File: config.mk
export PLATFORM = asap7
export DESIGN_NAME = sonic_tx_st_adapter_flat
export DESIGN_NICKNAME = d
export VERILOG_FILES = /design/src/rtl/sonic_tx_st_pkg.sv /design/src/rtl/sonic_tx_st_adapter_if.sv /design/src/rtl/sonic_sync_fifo.sv /design/src/rtl/sonic_tx_st_adapter.sv /design/src/flat_wrapper.sv
export SDC_FILE = /design/constraint.sdc
export NUM_CORES = 1
export LEC_CHECK = 0
export BUFFER_PORTS_ARGS = -buffer_cell BUFx2_ASAP7_75t_R
export CORE_MARGIN = 2.5
export CORE_UTILIZATION = 40
export CORNER = BC
export CTS_CLUSTER_DIAMETER = 10
export CTS_CLUSTER_SIZE = 25
export DETAILED_ROUTE_END_ITERATION = 16
export PLACE_DENSITY = 0.69
export SKIP_CTS_REPAIR_TIMING = 1
export SYNTH_ARGS = -nofsm -noshare
export SYNTH_HDL_FRONTEND = slang
export SYNTH_SLANG_ARGS = --single-unit
export TNS_END_PERCENT = 100
File: constraint.sdc
# times in ps, capacitances in fF
create_clock -name clk_in -period 1092 [get_ports clk_in]
set_clock_uncertainty 20 [all_clocks]
set_input_delay 109.2 -clock clk_in [delete_from_list [all_inputs] [get_ports clk_in]]
set_output_delay 109.2 -clock clk_in [all_outputs]
set_load 5 [all_outputs]
File: src/rtl/sonic_tx_st_pkg.sv
// Shared types and default parameters for the SONIC TX streaming adapter.
// Contents:
//   DATA_W_DEF / DEPTH_DEF / RDY_LAT_DEF : default parameter values
//   tx_beat_t                            : one buffered beat at the default data width
//   frame_state_t                        : input framing checker states
package sonic_tx_st_pkg;

    localparam int unsigned DATA_W_DEF  = 128;
    localparam int unsigned DEPTH_DEF   = 4;
    localparam int unsigned RDY_LAT_DEF = 2;

    typedef struct packed {
        logic [DATA_W_DEF-1:0] data;
        logic                  sop;
        logic                  eop;
        logic                  empty;
        logic                  err;
    } tx_beat_t;

    typedef enum logic {
        IDLE   = 1'b0,
        IN_PKT = 1'b1
    } frame_state_t;

endpackage

File: src/rtl/sonic_tx_st_adapter_if.sv
// Bus bundle between the streaming application port and the hard-IP TX port.
// Modports:
//   master : the adapter (consumes in_*, tx_st_ready0; drives in_ready, tx_st_*, status)
//   slave  : the environment around the adapter
// Signals:
//   in_data/in_sop/in_eop/in_empty/in_valid, in_ready       : upstream beat handshake
//   tx_st_data0/sop0/eop0/empty0/err0/valid0, tx_st_ready0  : hard-IP Avalon-ST TX
//   fifo_level, frame_err                                   : status
interface sonic_tx_st_adapter_if
    import sonic_tx_st_pkg::*;
#(
    parameter int unsigned DATA_W = DATA_W_DEF,
    parameter int unsigned DEPTH  = DEPTH_DEF
);
    localparam int unsigned LVL_W = $clog2(DEPTH + 1);

    logic [DATA_W-1:0] in_data;
    logic              in_sop;
    logic              in_eop;
    logic              in_empty;
    logic              in_valid;
    logic              in_ready;

    logic [DATA_W-1:0] tx_st_data0;
    logic              tx_st_sop0;
    logic              tx_st_eop0;
    logic              tx_st_empty0;
    logic              tx_st_err0;
    logic              tx_st_valid0;
    logic              tx_st_ready0;

    logic [LVL_W-1:0]  fifo_level;
    logic              frame_err;

    modport master (
        input  in_data, in_sop, in_eop, in_empty, in_valid, tx_st_ready0,
        output in_ready, tx_st_data0, tx_st_sop0, tx_st_eop0, tx_st_empty0,
               tx_st_err0, tx_st_valid0, fifo_level, frame_err
    );

    modport slave (
        output in_data, in_sop, in_eop, in_empty, in_valid, tx_st_ready0,
        input  in_ready, tx_st_data0, tx_st_sop0, tx_st_eop0, tx_st_empty0,
               tx_st_err0, tx_st_valid0, fifo_level, frame_err
    );

endinterface

File: src/rtl/sonic_sync_fifo.sv
// Generic synchronous FIFO with show-ahead head (rdata_o is the oldest entry).
// Ports:
//   clk_i, rst_i      : clock, asynchronous active-high reset
//   push_i, wdata_i   : write request and data (ignored when full)
//   pop_i             : consume head (ignored when empty)
//   rdata_o           : current head entry
//   count_o           : number of stored entries
//   full_o, empty_o   : registered occupancy flags
module sonic_sync_fifo #(
    parameter int unsigned WIDTH = 8,
    parameter int unsigned DEPTH = 4
) (
    input  logic                       clk_i,
    input  logic                       rst_i,
    input  logic                       push_i,
    input  logic [WIDTH-1:0]           wdata_i,
    input  logic                       pop_i,
    output logic [WIDTH-1:0]           rdata_o,
    output logic [$clog2(DEPTH+1)-1:0] count_o,
    output logic                       full_o,
    output logic                       empty_o
);
    localparam int unsigned PTR_W = (DEPTH > 1) ? $clog2(DEPTH) : 1;
    localparam int unsigned CNT_W = $clog2(DEPTH + 1);

    logic [WIDTH-1:0] mem_q [DEPTH];
    logic [PTR_W-1:0] wr_ptr_q, wr_ptr_d;
    logic [PTR_W-1:0] rd_ptr_q, rd_ptr_d;
    logic [CNT_W-1:0] count_q, count_d;
    logic             full_q, empty_q;
    logic             do_push_c, do_pop_c;

    // Pointers wrap explicitly so DEPTH need not be a power of two.
    function automatic logic [PTR_W-1:0] ptr_inc(input logic [PTR_W-1:0] p);
        ptr_inc = (p == PTR_W'(DEPTH - 1)) ? '0 : p + PTR_W'(1);
    endfunction

    // Next pointer/count; simultaneous push and pop leave the count unchanged.
    always_comb begin
        do_push_c = push_i && !full_q;
        do_pop_c  = pop_i && !empty_q;
        wr_ptr_d  = do_push_c ? ptr_inc(wr_ptr_q) : wr_ptr_q;
        rd_ptr_d  = do_pop_c  ? ptr_inc(rd_ptr_q) : rd_ptr_q;
        count_d   = count_q;
        case ({do_push_c, do_pop_c})
            2'b10:   count_d = count_q + CNT_W'(1);
            2'b01:   count_d = count_q - CNT_W'(1);
            default: count_d = count_q;
        endcase
    end

    // Pointer, count and flag registers.
    always_ff @(posedge clk_i or posedge rst_i) begin
        if (rst_i) begin
            wr_ptr_q <= '0;
            rd_ptr_q <= '0;
            count_q  <= '0;
            full_q   <= 1'b0;
            empty_q  <= 1'b1;
        end else begin
            wr_ptr_q <= wr_ptr_d;
            rd_ptr_q <= rd_ptr_d;
            count_q  <= count_d;
            full_q   <= (count_d == CNT_W'(DEPTH));
            empty_q  <= (count_d == '0);
        end
    end

    // Storage needs no reset: entries are only visible through valid pointers.
    always_ff @(posedge clk_i) begin
        if (do_push_c) begin
            mem_q[wr_ptr_q] <= wdata_i;
        end
    end

    assign rdata_o = mem_q[rd_ptr_q];
    assign count_o = count_q;
    assign full_o  = full_q;
    assign empty_o = empty_q;

endmodule

File: src/rtl/sonic_tx_st_adapter.sv
// Adapts a zero-ready-latency streaming source to the hard-IP Avalon-ST TX port,
// which honours tx_st_ready0 with a fixed latency of RDY_LAT cycles.
// Ports:
//   clk_in : sole clock (rising edge)
//   rst    : asynchronous active-high reset
//   bus    : sonic_tx_st_adapter_if.master (upstream beats, hard-IP TX, fifo_level, frame_err)
// Parameters: DATA_W, DEPTH (>= RDY_LAT+2), RDY_LAT (1..4).
// Optional build macro SONIC_TX_FRAME_CHECK_EN adds the input framing checker
// driving tx_st_err0 and frame_err; without it both are tied to 0.
module sonic_tx_st_adapter
    import sonic_tx_st_pkg::*;
#(
    parameter int unsigned DATA_W  = DATA_W_DEF,
    parameter int unsigned DEPTH   = DEPTH_DEF,
    parameter int unsigned RDY_LAT = RDY_LAT_DEF
) (
    input  logic                 clk_in,
    input  logic                 rst,
    sonic_tx_st_adapter_if.master bus
);
    localparam int unsigned LVL_W = $clog2(DEPTH + 1);
    localparam int unsigned SR_W  = (RDY_LAT > 1) ? RDY_LAT - 1 : 1;

    typedef struct packed {
        logic [DATA_W-1:0] data;
        logic              sop;
        logic              eop;
        logic              empty;
        logic              err;
    } beat_t;

    localparam int unsigned BEAT_W = $bits(beat_t);

    logic             accept_c;
    logic             issue_ok_c;
    logic             pop_c;
    logic             err_c;
    logic             fifo_full;
    logic             fifo_empty;
    logic [LVL_W-1:0] fifo_level;
    beat_t            wr_beat_c;
    beat_t            head;
    logic             tx_valid_q;
    beat_t            tx_beat_q;

    assign accept_c = bus.in_valid && !fifo_full;

    // Beat as captured into the buffer, with its framing-error tag.
    always_comb begin
        wr_beat_c       = '0;
        wr_beat_c.data  = bus.in_data;
        wr_beat_c.sop   = bus.in_sop;
        wr_beat_c.eop   = bus.in_eop;
        wr_beat_c.empty = bus.in_empty;
        wr_beat_c.err   = err_c;
    end

    sonic_sync_fifo #(
        .WIDTH (BEAT_W),
        .DEPTH (DEPTH)
    ) u_fifo (
        .clk_i   (clk_in),
        .rst_i   (rst),
        .push_i  (accept_c),
        .wdata_i (wr_beat_c),
        .pop_i   (pop_c),
        .rdata_o (head),
        .count_o (fifo_level),
        .full_o  (fifo_full),
        .empty_o (fifo_empty)
    );

    // Ready delay: RDY_LAT-1 flops here plus the output register give RDY_LAT total.
    if (RDY_LAT == 1) begin : g_no_sr
        assign issue_ok_c = bus.tx_st_ready0;
    end else begin : g_sr
        logic [SR_W-1:0] rdy_sr_q;
        always_ff @(posedge clk_in or posedge rst) begin
            if (rst) begin
                rdy_sr_q <= '0;
            end else begin
                rdy_sr_q <= (rdy_sr_q << 1) | SR_W'(bus.tx_st_ready0);
            end
        end
        assign issue_ok_c = rdy_sr_q[SR_W-1];
    end

    assign pop_c = issue_ok_c && !fifo_empty;

    // Output stage: data holds its last value when nothing is issued.
    always_ff @(posedge clk_in or posedge rst) begin
        if (rst) begin
            tx_valid_q <= 1'b0;
            tx_beat_q  <= '0;
        end else begin
            tx_valid_q <= pop_c;
            if (pop_c) begin
                tx_beat_q <= head;
            end
        end
    end

`ifdef SONIC_TX_FRAME_CHECK_EN
    frame_state_t state_q, state_d;
    logic         viol_c;
    logic         frame_err_q;

    // Framing state register.
    always_ff @(posedge clk_in or posedge rst) begin
        if (rst) begin
            state_q <= IDLE;
        end else begin
            state_q <= state_d;
        end
    end

    // Framing next state; only accepted beats advance it.
    always_comb begin
        state_d = state_q;
        if (accept_c) begin
            case (state_q)
                IDLE:    if (bus.in_sop && !bus.in_eop) state_d = IN_PKT;
                IN_PKT:  if (bus.in_eop) state_d = IDLE;
                default: state_d = IDLE;
            endcase
        end
    end

    // Violation: sop inside a packet, or a non-sop beat outside one.
    always_comb begin
        viol_c = 1'b0;
        if (accept_c) begin
            case (state_q)
                IDLE:    viol_c = !bus.in_sop;
                IN_PKT:  viol_c = bus.in_sop;
                default: viol_c = 1'b0;
            endcase
        end
    end

    // Sticky until reset.
    always_ff @(posedge clk_in or posedge rst) begin
        if (rst) begin
            frame_err_q <= 1'b0;
        end else if (viol_c) begin
            frame_err_q <= 1'b1;
        end
    end

    assign err_c         = viol_c;
    assign bus.frame_err = frame_err_q;
`else
    assign err_c         = 1'b0;
    assign bus.frame_err = 1'b0;
`endif

    assign bus.in_ready     = !fifo_full;
    assign bus.fifo_level   = fifo_level;
    assign bus.tx_st_valid0 = tx_valid_q;
    assign bus.tx_st_data0  = tx_beat_q.data;
    assign bus.tx_st_sop0   = tx_beat_q.sop;
    assign bus.tx_st_eop0   = tx_beat_q.eop;
    assign bus.tx_st_empty0 = tx_beat_q.empty;
    assign bus.tx_st_err0   = tx_beat_q.err;

endmodule

File: src/flat_wrapper.sv
// flat-port wrapper written by rule: the top's interface ports become plain ports
module sonic_tx_st_adapter_flat import sonic_tx_st_pkg::*;
#(
    parameter int unsigned DATA_W  = DATA_W_DEF,
    parameter int unsigned DEPTH   = DEPTH_DEF,
    parameter int unsigned RDY_LAT = RDY_LAT_DEF
)
  (clk_in, rst, bus_in_data, bus_in_sop, bus_in_eop, bus_in_empty, bus_in_valid, bus_tx_st_ready0, bus_in_ready, bus_tx_st_data0, bus_tx_st_sop0, bus_tx_st_eop0, bus_tx_st_empty0, bus_tx_st_err0, bus_tx_st_valid0, bus_fifo_level, bus_frame_err);
  sonic_tx_st_adapter_if #(.DATA_W(DATA_W), .DEPTH(DEPTH)) bus_i ();
  input  logic clk_in;
  input  logic rst;
  input wire logic [$bits(bus_i.in_data)-1:0] bus_in_data;
  input wire logic [$bits(bus_i.in_sop)-1:0] bus_in_sop;
  input wire logic [$bits(bus_i.in_eop)-1:0] bus_in_eop;
  input wire logic [$bits(bus_i.in_empty)-1:0] bus_in_empty;
  input wire logic [$bits(bus_i.in_valid)-1:0] bus_in_valid;
  input wire logic [$bits(bus_i.tx_st_ready0)-1:0] bus_tx_st_ready0;
  output wire logic [$bits(bus_i.in_ready)-1:0] bus_in_ready;
  output wire logic [$bits(bus_i.tx_st_data0)-1:0] bus_tx_st_data0;
  output wire logic [$bits(bus_i.tx_st_sop0)-1:0] bus_tx_st_sop0;
  output wire logic [$bits(bus_i.tx_st_eop0)-1:0] bus_tx_st_eop0;
  output wire logic [$bits(bus_i.tx_st_empty0)-1:0] bus_tx_st_empty0;
  output wire logic [$bits(bus_i.tx_st_err0)-1:0] bus_tx_st_err0;
  output wire logic [$bits(bus_i.tx_st_valid0)-1:0] bus_tx_st_valid0;
  output wire logic [$bits(bus_i.fifo_level)-1:0] bus_fifo_level;
  output wire logic [$bits(bus_i.frame_err)-1:0] bus_frame_err;
  assign bus_i.in_data = bus_in_data;
  assign bus_i.in_sop = bus_in_sop;
  assign bus_i.in_eop = bus_in_eop;
  assign bus_i.in_empty = bus_in_empty;
  assign bus_i.in_valid = bus_in_valid;
  assign bus_i.tx_st_ready0 = bus_tx_st_ready0;
  assign bus_in_ready = bus_i.in_ready;
  assign bus_tx_st_data0 = bus_i.tx_st_data0;
  assign bus_tx_st_sop0 = bus_i.tx_st_sop0;
  assign bus_tx_st_eop0 = bus_i.tx_st_eop0;
  assign bus_tx_st_empty0 = bus_i.tx_st_empty0;
  assign bus_tx_st_err0 = bus_i.tx_st_err0;
  assign bus_tx_st_valid0 = bus_i.tx_st_valid0;
  assign bus_fifo_level = bus_i.fifo_level;
  assign bus_frame_err = bus_i.frame_err;
  sonic_tx_st_adapter #(.DATA_W(DATA_W), .DEPTH(DEPTH), .RDY_LAT(RDY_LAT)) u_core (.clk_in(clk_in), .rst(rst), .bus(bus_i));
endmodule
File: asap7_excerpts/config.mk
# Some lines of asap7/config.mk
# A value set with ?= is a default, which the design's own settings replace.
export DONT_USE_CELLS          = *x1p*_ASAP7* *xp*_ASAP7*
export DONT_USE_CELLS          += SDF* ICG*
export PLACE_DENSITY ?= 0.60
export MIN_ROUTING_LAYER       ?= M2
export MIN_CLK_ROUTING_LAYER   ?= M4
export MAX_ROUTING_LAYER       ?= M7
File: asap7_excerpts/tech.lef
# Some lines of asap7/lef/asap7_tech_1x_201209.lef
LAYER M1
  TYPE ROUTING ;
  DIRECTION VERTICAL ;
  PITCH 0.036 ;
  WIDTH 0.018 ;
END M1
LAYER M2
  TYPE ROUTING ;
  DIRECTION HORIZONTAL ;
  WIDTH 0.018 ;
  PITCH 0.045 0.036 ;
END M2
LAYER M3
  TYPE ROUTING ;
  DIRECTION VERTICAL ;
  PITCH 0.036 ;
  WIDTH 0.018 ;
END M3
LAYER M4
  TYPE ROUTING ;
  DIRECTION HORIZONTAL ;
  PITCH 0.048 ;
  WIDTH 0.024 ;
END M4
LAYER M5
  TYPE ROUTING ;
  DIRECTION VERTICAL ;
  PITCH 0.048 ;
  WIDTH 0.024 ;
END M5
LAYER M6
  TYPE ROUTING ;
  DIRECTION HORIZONTAL ;
  PITCH 0.064 ;
  WIDTH 0.032 ;
END M6
LAYER M7
  TYPE ROUTING ;
  DIRECTION VERTICAL ;
  PITCH 0.064 ;
  WIDTH 0.032 ;
  TYPE ROUTING ;
  DIRECTION VERTICAL ;
END M7
# Some lines of asap7/lef/asap7sc7p5t_28_R_1x_220121a.lef
SITE asap7sc7p5t
  CLASS CORE ;
  SIZE 0.054 BY 0.270 ;
END asap7sc7p5t
File: asap7_excerpts/setRC.tcl
# Some lines of asap7/setRC.tcl
# Resistance in kohm and capacitance in fF, per um of wire. Final timing uses extracted values instead.
set_layer_rc -layer M2 -resistance 4.62311E-02 -capacitance 1.84542E-01
set_layer_rc -layer M3 -resistance 3.63251E-02 -capacitance 1.53955E-01
set_layer_rc -layer M4 -resistance 2.03083E-02 -capacitance 1.89434E-01
set_layer_rc -layer M5 -resistance 1.93005E-02 -capacitance 1.71593E-01
set_layer_rc -layer M6 -resistance 1.18619E-02 -capacitance 1.76146E-01
set_layer_rc -layer M7 -resistance 1.25311E-02 -capacitance 1.47030E-01
set_wire_rc -signal -resistance 3.23151E-02 -capacitance 1.73323E-01
set_wire_rc -clock -resistance 5.13971E-02 -capacitance 1.44549E-01
File: asap7_excerpts/cells.lib
/* Parts of the Liberty data used for synthesis and timing (excerpt, values as in the source). It
   holds, for a selection of cell families, the type with the most instances after synthesis (run
   1). It also covers part of the worst setup path after layout (run 1). Some of that path's arcs
   have their delay table, with only the index points near the path's slews and loads. Of an arc's
   conditions, only those that set its delay on the path are kept. All files have the units and
   conditions of the first. Everything else is left out. */
/* asap7/lib/NLDM/asap7sc7p5t_INVBUF_RVT_FF_nldm_220122.lib.gz */
library (asap7sc7p5t_INVBUF_RVT_FF_nldm_211120) {
  delay_model : table_lookup;
  capacitive_load_unit (1,ff);
  leakage_power_unit : "1pW";
  time_unit : "1ps";
  voltage_unit : "1V";
  nom_temperature : 0;
  nom_voltage : 0.77;
  operating_conditions (PVT_0P77V_0C) {
    process : 1;
    temperature : 0;
    voltage : 0.77;
  }
  lu_table_template (delay_template_7x7_x1) {
    variable_1 : input_net_transition;
    variable_2 : total_output_net_capacitance;
  }
  cell (BUFx16f_ASAP7_75t_R) {
    area : 0.32076;
    pin (Y) {
      direction : output;
      function : "A";
      max_capacitance : 737.28;
      timing () {
        related_pin : "A";
        timing_sense : positive_unate;
        timing_type : combinational;
        cell_fall (delay_template_7x7_x1) {
          index_1 ("40, 80");
          index_2 ("46.08, 92.16");
          values ( \
            "32.7089, 40.966", \
            "40.2297, 48.6164" \
          );
        }
      }
    }
    pin (A) {
      direction : input;
      capacitance : 2.5975;
    }
  }
  cell (BUFx3_ASAP7_75t_R) {
    area : 0.08748;
    pin (Y) {
      direction : output;
      function : "A";
      max_capacitance : 92.16;
      timing () {
        related_pin : "A";
        timing_sense : positive_unate;
        timing_type : combinational;
        cell_fall (delay_template_7x7_x1) {
          index_1 ("20, 40");
          index_2 ("11.52, 23.04, 46.08, 92.16");
          values ( \
            "26.0084, 35.091, 52.977, 88.6855", \
            "30.9357, 40.0614, 57.9568, 93.6266" \
          );
        }
      }
    }
    pin (A) {
      direction : input;
      capacitance : 0.693513;
    }
  }
  cell (BUFx6f_ASAP7_75t_R) {
    area : 0.1458;
    pin (Y) {
      direction : output;
      function : "A";
      max_capacitance : 184.32;
      timing () {
        related_pin : "A";
        timing_sense : positive_unate;
        timing_type : combinational;
        cell_fall (delay_template_7x7_x1) {
          index_1 ("80, 160, 320");
          index_2 ("11.52, 23.04, 46.08, 92.16, 184.32");
          values ( \
            "31.9833, 37.1106, 46.4456, 64.7215, 101.006", \
            "41.1084, 46.4533, 55.8543, 74.0139, 110.301", \
            "54.2681, 60.1279, 69.7688, 87.9994, 124.265" \
          );
        }
      }
    }
    pin (A) {
      direction : input;
      capacitance : 1.33316;
    }
  }
  cell (INVx1_ASAP7_75t_R) {
    area : 0.04374;
    leakage_power () {
      value : 32.6162;
    }
    pin (Y) {
      direction : output;
      function : "!A";
      max_capacitance : 46.08;
    }
    pin (A) {
      direction : input;
      capacitance : 0.683716;
    }
  }
}
/* asap7/lib/NLDM/asap7sc7p5t_OA_RVT_FF_nldm_211120.lib.gz */
library (asap7sc7p5t_OA_RVT_FF_nldm_211120) {
  lu_table_template (delay_template_7x7_x1) {
    variable_1 : input_net_transition;
    variable_2 : total_output_net_capacitance;
  }
  cell (OA211x2_ASAP7_75t_R) {
    area : 0.11664;
    pin (Y) {
      direction : output;
      function : "(A1 * B * C) + (A2 * B * C)";
      max_capacitance : 92.16;
      timing () {
        related_pin : "A2";
        timing_sense : positive_unate;
        timing_type : combinational;
        cell_fall (delay_template_7x7_x1) {
          index_1 ("160, 320");
          index_2 ("1.44, 2.88");
          values ( \
            "52.8442, 56.0481", \
            "70.808, 74.3536" \
          );
        }
      }
    }
    pin (A1) {
      direction : input;
      capacitance : 0.541166;
    }
    pin (A2) {
      direction : input;
      capacitance : 0.570419;
    }
    pin (B) {
      direction : input;
      capacitance : 0.437017;
    }
    pin (C) {
      direction : input;
      capacitance : 0.447261;
    }
  }
  cell (OA21x2_ASAP7_75t_R) {
    area : 0.10206;
    leakage_power () {
      value : 118.393;
    }
    pin (Y) {
      direction : output;
      function : "(A1 * B) + (A2 * B)";
      max_capacitance : 92.16;
      timing () {
        related_pin : "B";
        timing_sense : positive_unate;
        timing_type : combinational;
        when : "(A1 * A2)";
        cell_fall (delay_template_7x7_x1) {
          index_1 ("10, 20, 40");
          index_2 ("1.44, 2.88, 5.76");
          values ( \
            "14.1352, 16.1933, 19.8461", \
            "17.1927, 19.2881, 22.9558", \
            "21.7549, 23.9414, 27.7033" \
          );
        }
      }
    }
    pin (A1) {
      direction : input;
      capacitance : 0.618357;
    }
    pin (A2) {
      direction : input;
      capacitance : 0.64849;
    }
    pin (B) {
      direction : input;
      capacitance : 0.636321;
    }
  }
}
/* asap7/lib/NLDM/asap7sc7p5t_SIMPLE_RVT_FF_nldm_211120.lib.gz */
library (asap7sc7p5t_SIMPLE_RVT_FF_nldm_250407) {
  lu_table_template (delay_template_7x7) {
    variable_1 : input_net_transition;
    variable_2 : total_output_net_capacitance;
  }
  cell (NAND2x1_ASAP7_75t_R) {
    area : 0.08748;
    cell_leakage_power : 73.0228;
    leakage_power () {
      value : 73.0228;
    }
    pin (Y) {
      direction : output;
      function : "(!A) + (!B)";
      max_capacitance : 46.08;
    }
    pin (A) {
      direction : input;
      capacitance : 1.07898;
    }
    pin (B) {
      direction : input;
      capacitance : 1.08055;
    }
  }
  cell (OR3x1_ASAP7_75t_R) {
    area : 0.08748;
    pin (Y) {
      direction : output;
      function : "(A) + (B) + (C)";
      max_capacitance : 46.08;
      timing () {
        related_pin : "B";
        timing_sense : positive_unate;
        timing_type : combinational;
        cell_fall (delay_template_7x7) {
          index_1 ("5, 10, 20");
          index_2 ("1.44, 2.88");
          values ( \
            "21.7814, 26.0397", \
            "22.8326, 27.0857", \
            "25.0305, 29.2927" \
          );
        }
      }
    }
    pin (A) {
      direction : input;
      capacitance : 0.653695;
    }
    pin (B) {
      direction : input;
      capacitance : 0.613187;
    }
    pin (C) {
      direction : input;
      capacitance : 0.646268;
    }
  }
}
/* asap7/lib/NLDM/asap7sc7p5t_SEQ_RVT_FF_nldm_220123.lib */
library (asap7sc7p5t_SEQ_RVT_FF_nldm_220123) {
  lu_table_template (delay_template_7x7) {
    variable_1 : input_net_transition;
    variable_2 : total_output_net_capacitance;
  }
  cell (DFFASRHQNx1_ASAP7_75t_R) {
    area : 0.37908;
    pin (QN) {
      direction : output;
      function : "IQN";
      max_capacitance : 46.08;
      timing () {
        related_pin : "CLK";
        timing_sense : non_unate;
        timing_type : rising_edge;
        cell_fall (delay_template_7x7) {
          index_1 ("10, 20, 40");
          index_2 ("1.44, 2.88");
          values ( \
            "41.9779, 48.2945", \
            "44.7739, 51.0991", \
            "48.9207, 55.2367" \
          );
        }
      }
    }
    pin (CLK) {
      direction : input;
      capacitance : 0.503152;
    }
    pin (D) {
      direction : input;
      capacitance : 0.623429;
    }
    pin (RESETN) {
      direction : input;
      capacitance : 0.802909;
    }
    pin (SETN) {
      direction : input;
      capacitance : 1.16446;
    }
    ff (IQN,IQNN) {
      clear : "!SETN";
      clocked_on : "CLK";
      next_state : "!D";
      preset : "!RESETN";
    }
  }
  cell (DFFHQNx1_ASAP7_75t_R) {
    area : 0.2916;
    leakage_power () {
      value : 150.698;
    }
    pin (QN) {
      direction : output;
      function : "IQN";
      max_capacitance : 46.08;
    }
    pin (CLK) {
      direction : input;
      capacitance : 0.52201;
    }
    pin (D) {
      direction : input;
      capacitance : 0.62135;
    }
    ff (IQN,IQNN) {
      clocked_on : "CLK";
      next_state : "!D";
    }
  }
}
# Word level (Yosys, flattened, before mapping)
# Memory sizes are Yosys's and may differ from the RTL's. A register that Yosys moved wholly into a read port is not among the register bits.
# Index checks and enable logic that the tools add are counted.
# classes
addsub,4
eq_ne,5
mux,5
reduce_logical,7
# op_table
cell,count
$eq 2x2->1 const B,3
$pmux 3 s2,1
$add 2x1->2 const B,2
$logic_and 1x1->1,4
$mux 2,2
$add 3x1->3 const B,1
$eq 3x3->1 const B,1
$logic_not 3->1,1
$sub 3x1->3 const B,1
$eq 2x1->1 const B,1
$logic_not 1->1,2
$mux 1,2
# word_totals
reg_bits,12
ramBits,524
in_bits,135
output_inout_bits,138
word_cells,30
n_memories,1
# memory_table
name,depth,width,read_ports,rd_clocked_by_memory_dff,write_ports,line,text
u_core.u_fifo.mem_q,4,131,1,1,1,sonic_sync_fifo.sv:26,logic [WIDTH-1:0] mem_q [DEPTH];

# Logic depth before layout (Yosys ltp)
# Gate-level depths: netlist (run 1).
# depth
word_depth,6
ltp_mapped,7
ltp_nobuf,4

# By module
# From an unflattened synthesis (run 1), not the netlist that was laid out.
# hier_totals
cells_unflattened,3345
hier_area_um2,434.601
# modules_own_cells
module,instances,cells_per_inst,area_each_um2
sonic_sync_fifo,1,2763,348.637
sonic_tx_st_adapter,1,582,85.964

# Least setup slack after synthesis (run 1)
# Ideal clock, no wire load.
# synth_timing
path_kind,input -> register
from,input port bus_in_valid
to,memory u_core.u_fifo.mem_q[1][100] (netlist bit)
setup_ps,15.0
t_arrival_ps,218.4
t_required_ps,1057.0
path_slack_ps,838.6
path_stages,7
n_path_buf,3
cell_sequence,NAND2x2 -> OR3x1 -> BUFx3 -> BUFx6f -> BUFx4f -> NAND2x1 -> OA21x2
# synth_via
elab_chain_len,4
# synth_lines
element,line,text
"start, declared",flat_wrapper.sv:16,input wire logic [$bits(bus_i.in_valid)-1:0] bus_in_valid;
$logic_and 1x1->1,sonic_tx_st_adapter.sv:46,assign accept_c = bus.in_valid && !fifo_full;
$logic_and 1x1->1,sonic_sync_fifo.sv:40,do_push_c = push_i && !full_q;
$mux 1,sonic_sync_fifo.sv:71,if (do_push_c) begin
$mux 1 (implied by the code),sonic_sync_fifo.sv:72,mem_q[wr_ptr_q] <= wdata_i;
"end, declared",sonic_sync_fifo.sv:26,
# No other way between the ends.

# Use of the excerpt's cells after synthesis (run 1)
# synth_cell_usage
cell_type,count,area_um2
NAND2x1,526,46.014
DFFHQNx1,524,152.798
INVx1,401,17.540
OA21x2,398,40.620
OA211x2,263,30.676
DFFASRHQNx1,142,53.829
OR3x1,134,11.722
BUFx3,96,8.398
BUFx6f,7,1.021
other types (17),681,61.251
total,3172,423.870

# Slew, load and delay along the final worst setup path (run 1)
# Loads are pin plus wire capacitance. Wire resistance can move a delay away from a plain table lookup.
# layout_path_start
path_kind,register -> register
launch_clk_at_ps,75.0
# layout_path_arcs
cell_type,arc,edges,input_wire_delay_ps,input_slew_ps,output_load_fF,arc_delay_ps
DFFASRHQNx1,CLK -> QN,rise -> fall,0.0,15.0,2.07,46.1
BUFx3,A -> Y,fall -> fall,0.1,22.9,40.64,42.3
BUFx6f,A -> Y,fall -> fall,3.0,80.5,116.20,46.5
BUFx6f,A -> Y,fall -> fall,67.2,226.7,29.90,48.2
BUFx16f,A -> Y,fall -> fall,12.8,54.5,74.23,29.4
OA211x2,A2 -> Y,fall -> fall,68.1,214.8,0.76,57.4
OR3x1,B -> Y,fall -> fall,0.1,14.6,1.79,24.7
OA21x2,B -> Y,fall -> fall,0.4,16.5,0.73,15.1
# layout_capture
t_arrival_ps,536.2
t_required_ps,1138.9
path_slack_ps,602.6

==> summary.txt, run 1 <==
# clock sinks - 666
Area of the mapped netlist - 423.9 µm²
CP dominant cell by count - BUFx6f
Placed insts - 3675
Clk Latency, worst-skew pair - 76 ps
Syn-to-layout area delta - 7.960%
Starting density of the core - 0.4058
Internal power - 3341 µW
Switch Pwr - 1720 µW
Setup Total Neg Slack - 0 ps
Post-synthesis sequential area ratio - 0.4875
Vias - 26.50k
Synth area leaders - DFFHQNx1 (36%), DFFASRHQNx1 (13%), NAND2x1 (11%), OA21x2 (9.6%), OA211x2 (7.2%)
Vias in the first global route - 23.10k
Vias/cell - 7.076
Commonest cells in the netlist - NAND2x1 (526), DFFHQNx1 (524), INVx1 (401), OA21x2 (398), AO21x1 (266)
Port-buffer cells - 270
Die area - 0.001410 mm²
Async SR Flop Fraction - 0.2132
Die height - 37.55 µm
Count leader, synth - NAND2x1
Gpl congestion - 0.5315
Combinational Power Share - 0.451
Clk pin slew, worst setup/hold paths - 16 ps
Min-delay worst type - in -> reg
Max frequency - 2.043 GHz
Setup crit start kind - flop
CP arrival - 536 ps
Max-slew violations - 26
Period utilization - 0.4481
Root Driver - BUFx8
Nets - 3553
CTS tree - done
Fin crit period - 489.4 ps
Hold depth - 1
Pwr Density - 11060 mW/mm²
Synth cell types - 26
Synthesized area per cell - 0.1336 µm²
CP max stage delay - 57 ps
Initial DRC Count - 642
Top FF cell, synth - DFFHQNx1
Synth Register Bits - 666
Critical path endpoint category - flop
I/O pin count - 273
Peak supply drop - 4.313 mV
CP Buf/Inv Count - 4
Instance count of the mapped netlist - 3172
Status - finished with violations
Leakage power - 0.2614 µW
Max-cap violations - 0
Failing checks - slew limit
Worst Reg-to-Reg Cells - 7
Clock power share - 0.144
H-tree Lvls - 2
Slowest library cell on the worst path - OA211x2
Post-route DRC violation count - 0
Routed wire per std cell - 2.261 µm
Final Hold Vio Count - 0
Pin slew with the least headroom to its limit - 343.0 ps
Post-detail-place hpwl - 5238 µm
First-pass GRT wire length - 12880 µm
Row count - 119
Max Root-Sink Buffers - 3
Share of post-route cells with drive strength above 1 - 0.3035
Largest net degree at the start of global routing - 133
Area share of the largest cell type after synthesis - 0.3605
Syn. warnings - 1
All-layer global routing usage - 0.07049
Die X - 37.55 µm
Synth area leader - DFFHQNx1
Antenna viol nets, final - 0
Total CTS buffers - 37
Core area - 0.001044 mm²
Critical path, cell by cell - BUFx3 -> BUFx6f -> BUFx6f -> BUFx16f -> OA211x2 -> OR3x1 -> OA21x2
Switching share of power - 0.3398
Worst Path Class, Setup - reg -> reg
GRT Residual Overflow - 0
Endpoints failing setup - 0
Post-layout instance count excluding filler cells - 3745
RSZ-0062 raised after global routing - no
First-pass DRT Iterations - 4
WP depth - 7
Worst Path Max Fanout - 122
Sequential Power Share - 0.405
CP top delay family - buffers and inverters
Slew HR - -0.07188
Routed wire length - 8466 µm
Required @ worst endpoint - 1139 ps
# diodes - 0
registers in the layout (all words and copies together), names as in the netlist:
| name | cells |
|---|---|
| u_core.bus.tx_st_data0 | 128 |
| u_core.bus.tx_st_valid0 | 1 |
| u_core.u_fifo.empty_o | 1 |
| u_core.u_fifo.mem_q | 524 |
| u_core.u_fifo.count_o | 3 |
| u_core.u_fifo.wr_ptr_q | 2 |
| u_core.bus.tx_st_eop0 | 1 |
| u_core.g_sr.rdy_sr_q | 1 |
| u_core.bus.tx_st_empty0 | 1 |
| u_core.u_fifo.rd_ptr_q | 2 |
| u_core.u_fifo.full_o | 1 |
| u_core.bus.tx_st_sop0 | 1 |
metrics by stage:
step / hold WS, ps / total power, µW / utilization / setup slack [ps] / area, µm²
after global routing: 3.639 / 5239 / 0.4381 / 623.4 / 457.6
after CTS: 4.158 / 5068 / 0.4375 / 665.3 / 457.0
after detailed placement: 24.71 / 4349 / 0.4210 / 623.1 / 439.7
after global placement: 24.81 / 4335 / 0.4210 / 625.5 / 439.7
final: 10.49 / 5061 / 0.4381 / 602.6 / 457.6
after floorplan: 24.08 / 4117 / - / 593.7 / 430.1
cell usage in the layout (no fill, tap or decap), drive strengths merged, types with 2 or more instances in the layout:
cell and count:
AND2 3, AND3 3, AO21 266, BUF 354, CKINVDC 6, DFFASRHQN 142
DFFHQN 524, INV 409, NAND2 527, NOR2 264, OA21 398, OA211 263
OR3 134, TIEHI 142, TIELO 2, XNOR2 6
power by group through the flow:
stage | combinational, µW | sequential, µW | clock [µW]
2_1_floorplan | 2060 | 2060 | 0
3_3_place_gp | 2250 | 2080 | 0
3_5_place_dp | 2270 | 2080 | 0
4_1_cts | 2280 | 2050 | 738
5_1_grt | 2400 | 2070 | 764
6_report | 2280 | 2050 | 729
cells by family (layout without fill, tap and decap cells):
family / after synthesis / count (layout) / synth area share
compound gates: 928 / 928 / 0.2234
buf+inv: 636 / 769 / 0.09342
simple gates: 934 / 934 / 0.1932
flops: 666 / 666 / 0.4875
other cells: 2 / 144 / 0.0002064
xor+xnor: 6 / 6 / 0.002270
per-layer routing:
| metal | routed length [µm] | up-vias | GRT usage | share of wire |
|---|---|---|---|---|
| M6 | 4 | 0 | 0 | 0.00047 |
| M3 | 3723 | 1153 | 0.1302 | 0.44 |
| M2 | 3447 | 14530 | 0.1671 | 0.41 |
| M7 | 0 | - | 0 | 0 |
| M1 | - | 10580 | - | - |
| M4 | 904 | 230 | 0.02955 | 0.11 |
| M5 | 387 | 4 | 0.01996 | 0.046 |
worst paths after layout:
check	start	end	slack [ps]
worst max-delay path	u_core.u_fifo.rd_ptr_q[0]$_DFFE_PP0P_	u_core.bus.tx_st_data0[118]$_DFFE_PP0P_	603
worst min-delay path	bus_tx_st_ready0	u_core.g_sr.rdy_sr_q$_DFF_PP0_	10
worst max register to register	u_core.u_fifo.rd_ptr_q[0]$_DFFE_PP0P_	u_core.bus.tx_st_data0[118]$_DFFE_PP0P_	603
worst min register to register	u_core.u_fifo.mem_q[3][38]$_DFFE_PP_	u_core.u_fifo.mem_q[3][38]$_DFFE_PP_	25
max in group asynchronous	rst	u_core.bus.tx_st_data0[117]$_DFFE_PP0P_	897
min in group asynchronous	rst	u_core.bus.tx_st_data0[107]$_DFFE_PP0P_	27
layout make-up:
type                       instances  area, µm²
fill                            5110      586.9
clock buffer                      56      14.32
sequential                       666      206.6
timing repair buffer             298      23.12
tap                              298      8.690
multi-input combinational       1868      177.9
tie                              144      6.299
clock inverter                    12      2.916
inverter                         403      17.70
(Power assumes the default switching activity.)
==> inputs of run 2 (changes only) <==
- ABC_AREA: default -> 1
- PLACE_DENSITY: 0.69 -> 0.71
- clock period: 1092 -> 395 ps (I/O delays scaled with it)
==> run 2 against run 1 <==
The flow now finishes without violations. Power rose to 2.8 times the previous value. Design area up 10%. Critical path depth fell by 2. Setup slack got worse by 530 ps. Synthesized cell count down 8.1%. Sequential share of layout area is 4.2 points lower. Utilization rose by 5.4 points. Routed wire length increased by 13%. Largest power group unchanged.
==> summary.txt, run 2 <==
Root Driver - BUFx8
Status - complete, no violations
Combinational Power Share - 0.468
Post-synthesis sequential area ratio - 0.4969
Finished Core Util - 0.4921
Compound-Gate Fraction of Synth Area - 0.2941
Largest net degree at the start of global routing - 93
Vias/cell - 7.113
# clock sinks - 666
Initial DRC Count - 601
H-tree Lvls - 2
Max Root-Sink Buffers - 3
Placement Setup Slack - 118.8 ps
RSZ-0062 raised after global routing - no
Worst hold start - bus_in_data[42]
Period utilization - 0.8158
I/O pin count - 273
Worst Setup SP - u_core.u_fifo.rd_ptr_q[0]$_DFFE_PP0P_
Area of the mapped netlist - 415.9 µm²
Most common cell after layout, fill and taps aside - BUFx2
Worst Setup Slack, final - 72.76 ps
GRT Residual Overflow - 0
Sequential Power Share - 0.398
Total CTS buffers - 35
Core area - 0.001025 mm²
Final Hold Vio Count - 0
Routed wire per std cell - 2.278 µm
Most flops, register - u_core.u_fifo.mem_q
Synthesized area per cell - 0.1426 µm²
XOR/XNOR Fraction of Synth Area - 0.003085
Min-delay worst type - in -> reg
Switching share of power - 0.3629
Max-slew violations - 0
Die height - 37.24 µm
Simple logic cell fraction of the synthesized area - 0.1431
Vias in the first global route - 24.00k
# diodes - 0
First-pass GRT wire length - 13720 µm
Area share of the largest cell type after synthesis - 0.3674
Setup crit start kind - flop
Max frequency - 3.103 GHz
Max reg flops - 524
Routed wire length - 9599 µm
Synth area leaders - DFFHQNx1 (37%), DFFASRHQNx1 (13%), OA21x2 (13%), NAND2x1 (11%), AO21x1 (8.3%)
R2r setup slk - 73 ps
Synth cell types - 20
Pin slew with the least headroom to its limit - 314.0 ps
All-layer global routing usage - 0.07562
Starting density of the core - 0.4056
Adder-cell share of the synthesized area - 0
Commonest cells in the netlist - NAND2x1 (533), DFFHQNx1 (524), OA21x2 (524), AO21x1 (394), INVx1 (146)
Instance count of the mapped netlist - 2916
First-pass DRT Iterations - 4
Largest family of logic cells by synthesized area - compound AO/OA/AOI/OAI gates
Clk Latency, worst-skew pair - 73 ps
Leakage power - 0.2794 µW
Most frequent cells in the layout - BUFx2 (946), NAND2x1 (532), OA21x2 (524), DFFHQNx1 (524), AO21x1 (394)
Endpoints failing setup - 0
Nets - 4027
Worst flop-to-flop path startpoint - u_core.u_fifo.rd_ptr_q[0]$_DFFE_PP0P_
Die area - 0.001387 mm²
Async SR Flop Fraction - 0.2132
CP arrival - 357 ps
Required @ worst endpoint - 430 ps
Die X - 37.24 µm
Switch Pwr - 5218 µW
Gpl congestion - 0.5397
Synth area leader - DFFHQNx1
Worst Path Class, Setup - reg -> reg
Max-cap violations - 0
Worst Path Max Fanout - 76
Count leader, synth - NAND2x1
Fin crit period - 322.2 ps
Syn-to-layout area delta - 21.34%
Final Total Pwr - 14380 µW
Clock power share - 0.134
Antenna viol nets, final - 0
Port-buffer cells - 270
Row count - 118
Share of post-route cells with drive strength above 1 - 0.4169
Post-route DRC violation count - 0
Internal power - 9161 µW
Setup Total Neg Slack - 0 ps
Pwr Density - 28500 mW/mm²
Syn. warnings - 1
Peak supply drop - 9.438 mV
Post-layout instance count excluding filler cells - 4213
Clk pin slew, worst setup/hold paths - 15 ps
Placed insts - 3485
Vias - 29.97k
Top FF cell, synth - DFFHQNx1
Post-detail-place hpwl - 5885 µm
CTS tree - done
Synth Register Bits - 666
Slew HR - 0.01867
Critical path endpoint category - flop
-- run 2: cell families (layout without fill, tap and decap cells) --
family                 Yosys count  in the layout
buffers and inverters          381           1240
other                            2            144
flip-flops                     666            666
XOR/XNOR                         8              8
AO/OA/AOI/OAI                 1180           1180
AND/OR/NAND/NOR                679            679
-- run 2: critical path, cell delays in order, from the launching register on --
cell and delay (ps):
DFFASRHQNx1 71, BUFx6f 30, AO21x1 47, AOI21x1 12, NOR2x1 14, AOI22x1 15
-- run 2: stage by stage --
stage | instance area (µm²) | hold WS, ps
5_1_grt | 504.6 | 0.01921
2_1_floorplan | 422.1 | 9.528
3_3_place_gp | 440.7 | 19.52
6_report | 504.6 | 4.684
3_5_place_dp | 440.7 | 19.36
4_1_cts | 456.0 | -65.27
-- run 2: cell type report --
cell class	count	area, µm²
Clock buffer	55	14.08
Clock inverter	7	1.239
Fill cell	4673	520.8
Inverter	148	6.605
Multi-Input combinational cell	1867	183.3
Sequential cell	666	206.6
Tap cell	296	8.631
Tie cell	144	6.299
Timing Repair Buffer	1030	77.86
-- run 2: path summary, 6_finish.rpt --
path                                                            to  depth (start not counted)
min reg2reg                  u_core.bus.tx_st_data0[1]$_DFFE_PP0P_                          2
min                           u_core.u_fifo.mem_q[0][45]$_DFFE_PP_                          5
max in group asynchronous  u_core.bus.tx_st_data0[127]$_DFFE_PP0P_                          6
max                         u_core.bus.tx_st_data0[44]$_DFFE_PP0P_                          5
max reg2reg                 u_core.bus.tx_st_data0[44]$_DFFE_PP0P_                          5
min in group asynchronous  u_core.bus.tx_st_data0[116]$_DFFE_PP0P_                          5
-- run 2: power by group through the flow --
stage                     sequential (µW)  clock (µW)  combinational (µW)
after detailed placement             5800           0                6280
final                                5720        1930                6730
after floorplan                      5700           0                5590
after global placement               5810           0                6250
after CTS                            5720        1940                6310
after global routing                 5790        2010                7050
-- run 2: layer usage --
metal	global-route usage	vias up	wire (µm)	share of wire
M3	0.1359	1600	4466	0.47
M6	0	0	0	0
M5	0.02280	4	302	0.031
M4	0.02439	225	915	0.095
M1	-	11520	-	-
M7	0	-	0	0
M2	0.1892	16620	3914	0.41
==> inputs of run 3 (changes only) <==
- ABC_AREA: 1 -> 0
- clock period: 395 -> 270 ps (I/O delays scaled with it)
==> run 3 against run 2 <==
The flow now finishes with violations (hold timing). Die area rose by 1.7%. Utilization rose by 1.0 points. Final cell count rose by 9.5%. Non-clock buffer count rose by 139. Critical path depth fell by 1. Count of clock-buffer cells in the layout rose by 1. Critical endpoint is now u_core.bus.tx_st_data0[50]$_DFFE_PP0P_.
==> summary.txt, run 3 (synthesis gave the netlist of run 1 again) <==
RSZ-0062 raised after global routing - no
Max frequency - 3.771 GHz
M2 wire length - 3737 µm
Routing usage on M2 - 0.1726
Gpl congestion - 0.5410
Critical path endpoint category - flop
Max-slew violations - 0
Routed wire length - 9624 µm
GRT Residual Overflow - 0
Most flops, register - u_core.u_fifo.mem_q
H-tree Lvls - 2
Failing checks - hold timing
Minimum hold slack - -47.44 ps
Peak supply drop - 16.62 mV
Leakage power - 0.3070 µW
Syn-to-layout area delta - 23.75%
Worst Setup Slack, final - 4.853 ps
Initial DRC Count - 583
I/O pin count - 273
Nets - 4424
Root Driver - BUFx8
Die height - 37.55 µm
Antenna viol nets, final - 0
Post-detail-place hpwl - 6137 µm
Vias - 30.81k
Die area - 0.001410 mm²
Slew HR - 0.3842
Die X - 37.55 µm
GRT Max-Usage Layer - M2
Port-buffer cells - 270
Final Hold Vio Count - 23
Core area - 0.001044 mm²
# diodes - 0
Most frequent cells in the layout - BUFx2 (1052), DFFHQNx1 (524), NAND2x1 (523)
M4 GRT Util - 0.02873
Status - finished with violations
Fin crit period - 265.1 ps
Post-route DRC violation count - 0
First-pass GRT wire length - 13510 µm
Clk Latency, worst-skew pair - 77 ps
Worst hold start - bus_in_data[53]
Vias/cell - 6.676
Min-delay worst type - in -> reg
Placement Setup Slack - 20.33 ps
Row count - 119
Max reg flops - 524
Pwr Density - 40630 mW/mm²
Worst Path Max Fanout - 63
Pin slew with the least headroom to its limit - 197.1 ps
First-pass DRT Iterations - 4
Setup crit start kind - flop
M4 WL - 953 µm
CTS tree - done
Period utilization - 0.9820
M3 usage - 0.1431
Setup Total Neg Slack - 0 ps
Required @ worst endpoint - 318 ps
All-layer global routing usage - 0.07438
WL M3 - 4652 µm
Routed wire per std cell - 2.085 µm
Most common cell after layout, fill and taps aside - BUFx2
Worst Path Class, Setup - reg -> reg
Worst flop-to-flop path startpoint - u_core.u_fifo.rd_ptr_q[1]$_DFFE_PP0P_
Vias in the first global route - 24.05k
Largest net degree at the start of global routing - 81
Worst Setup SP - u_core.u_fifo.rd_ptr_q[1]$_DFFE_PP0P_
Endpoints failing setup - 0
Max-cap violations - 0
Clk pin slew, worst setup/hold paths - 14 ps
Share of post-route cells with drive strength above 1 - 0.4443
CP arrival - 313 ps
Max Root-Sink Buffers - 3
Total CTS buffers - 37
# clock sinks - 666
Starting density of the core - 0.4058
run 3: cell types whose count changed in the layout (fill, tap and decap cells not counted), moves of 9 or more:
cell     change
AO21x1     -128
AOI21x1    -131
AOI22x1    -131
BUFx2      +106
BUFx3       +17
BUFx6f      +15
INVx1      +255
NAND2x1      -9
NOR2x1     +124
OA211x2    +263
OA21x2     -126
OR3x1      +132
run 3: power by group:
part / switching [µW] / internal [µW] / leakage (µW)
Combinational: 4640 / 5460 / 0.196
Clock: 1420 / 1510 / 0.0155
Sequential: 1250 / 7030 / 0.0954
run 3: layer usage:
metal,up-vias,part of all wire
M7,-,0
M6,0,0
M5,0,0.029
M4,220,0.099
M3,1504,0.48
M2,16760,0.39
M1,12330,-
run 3: cell type report:
cell class / instances / area (µm²)
Timing Repair Buffer: 1169 / 90.06
Inverter: 403 / 17.70
Tap cell: 298 / 8.690
Sequential cell: 666 / 206.6
Clock inverter: 11 / 2.960
Fill cell: 4955 / 519.9
Multi-Input combinational cell: 1868 / 178.1
Clock buffer: 56 / 14.16
Tie cell: 144 / 6.299
run 3: critical path, stage by stage, from the launching register on:
cell,delay (ps)
DFFASRHQNx1,51
BUFx6f,22
OA211x2,72
OR3x1,22
OA21x2,13
run 3: path summary, 6_finish.rpt:
check | end | slack, ps | cells after the start
max reg2reg | u_core.bus.tx_st_data0[50]$_DFFE_PP0P_ | 5 | 4
min | u_core.u_fifo.mem_q[2][56]$_DFFE_PP_ | -47 | 2
max | u_core.bus.tx_st_data0[50]$_DFFE_PP0P_ | 5 | 4
max in group asynchronous | u_core.u_fifo.empty_o$_DFF_PP1_ | 120 | 8
min in group asynchronous | u_core.bus.tx_st_data0[38]$_DFFE_PP0P_ | 8 | 7
min reg2reg | u_core.u_fifo.mem_q[1][103]$_DFFE_PP_ | 25 | 2
run 3: metrics by stage:
stage                     instances    util  total power, µW  area, µm²
final                          4615  0.5022            21310      524.5
after global routing           4615  0.5022            22020      524.5
after CTS                      3833  0.4474            20660      467.3
after detailed placement       3766  0.4310            17780      450.1
after global placement         3766  0.4310            17730      450.1
after floorplan                3314       -            16640      430.1
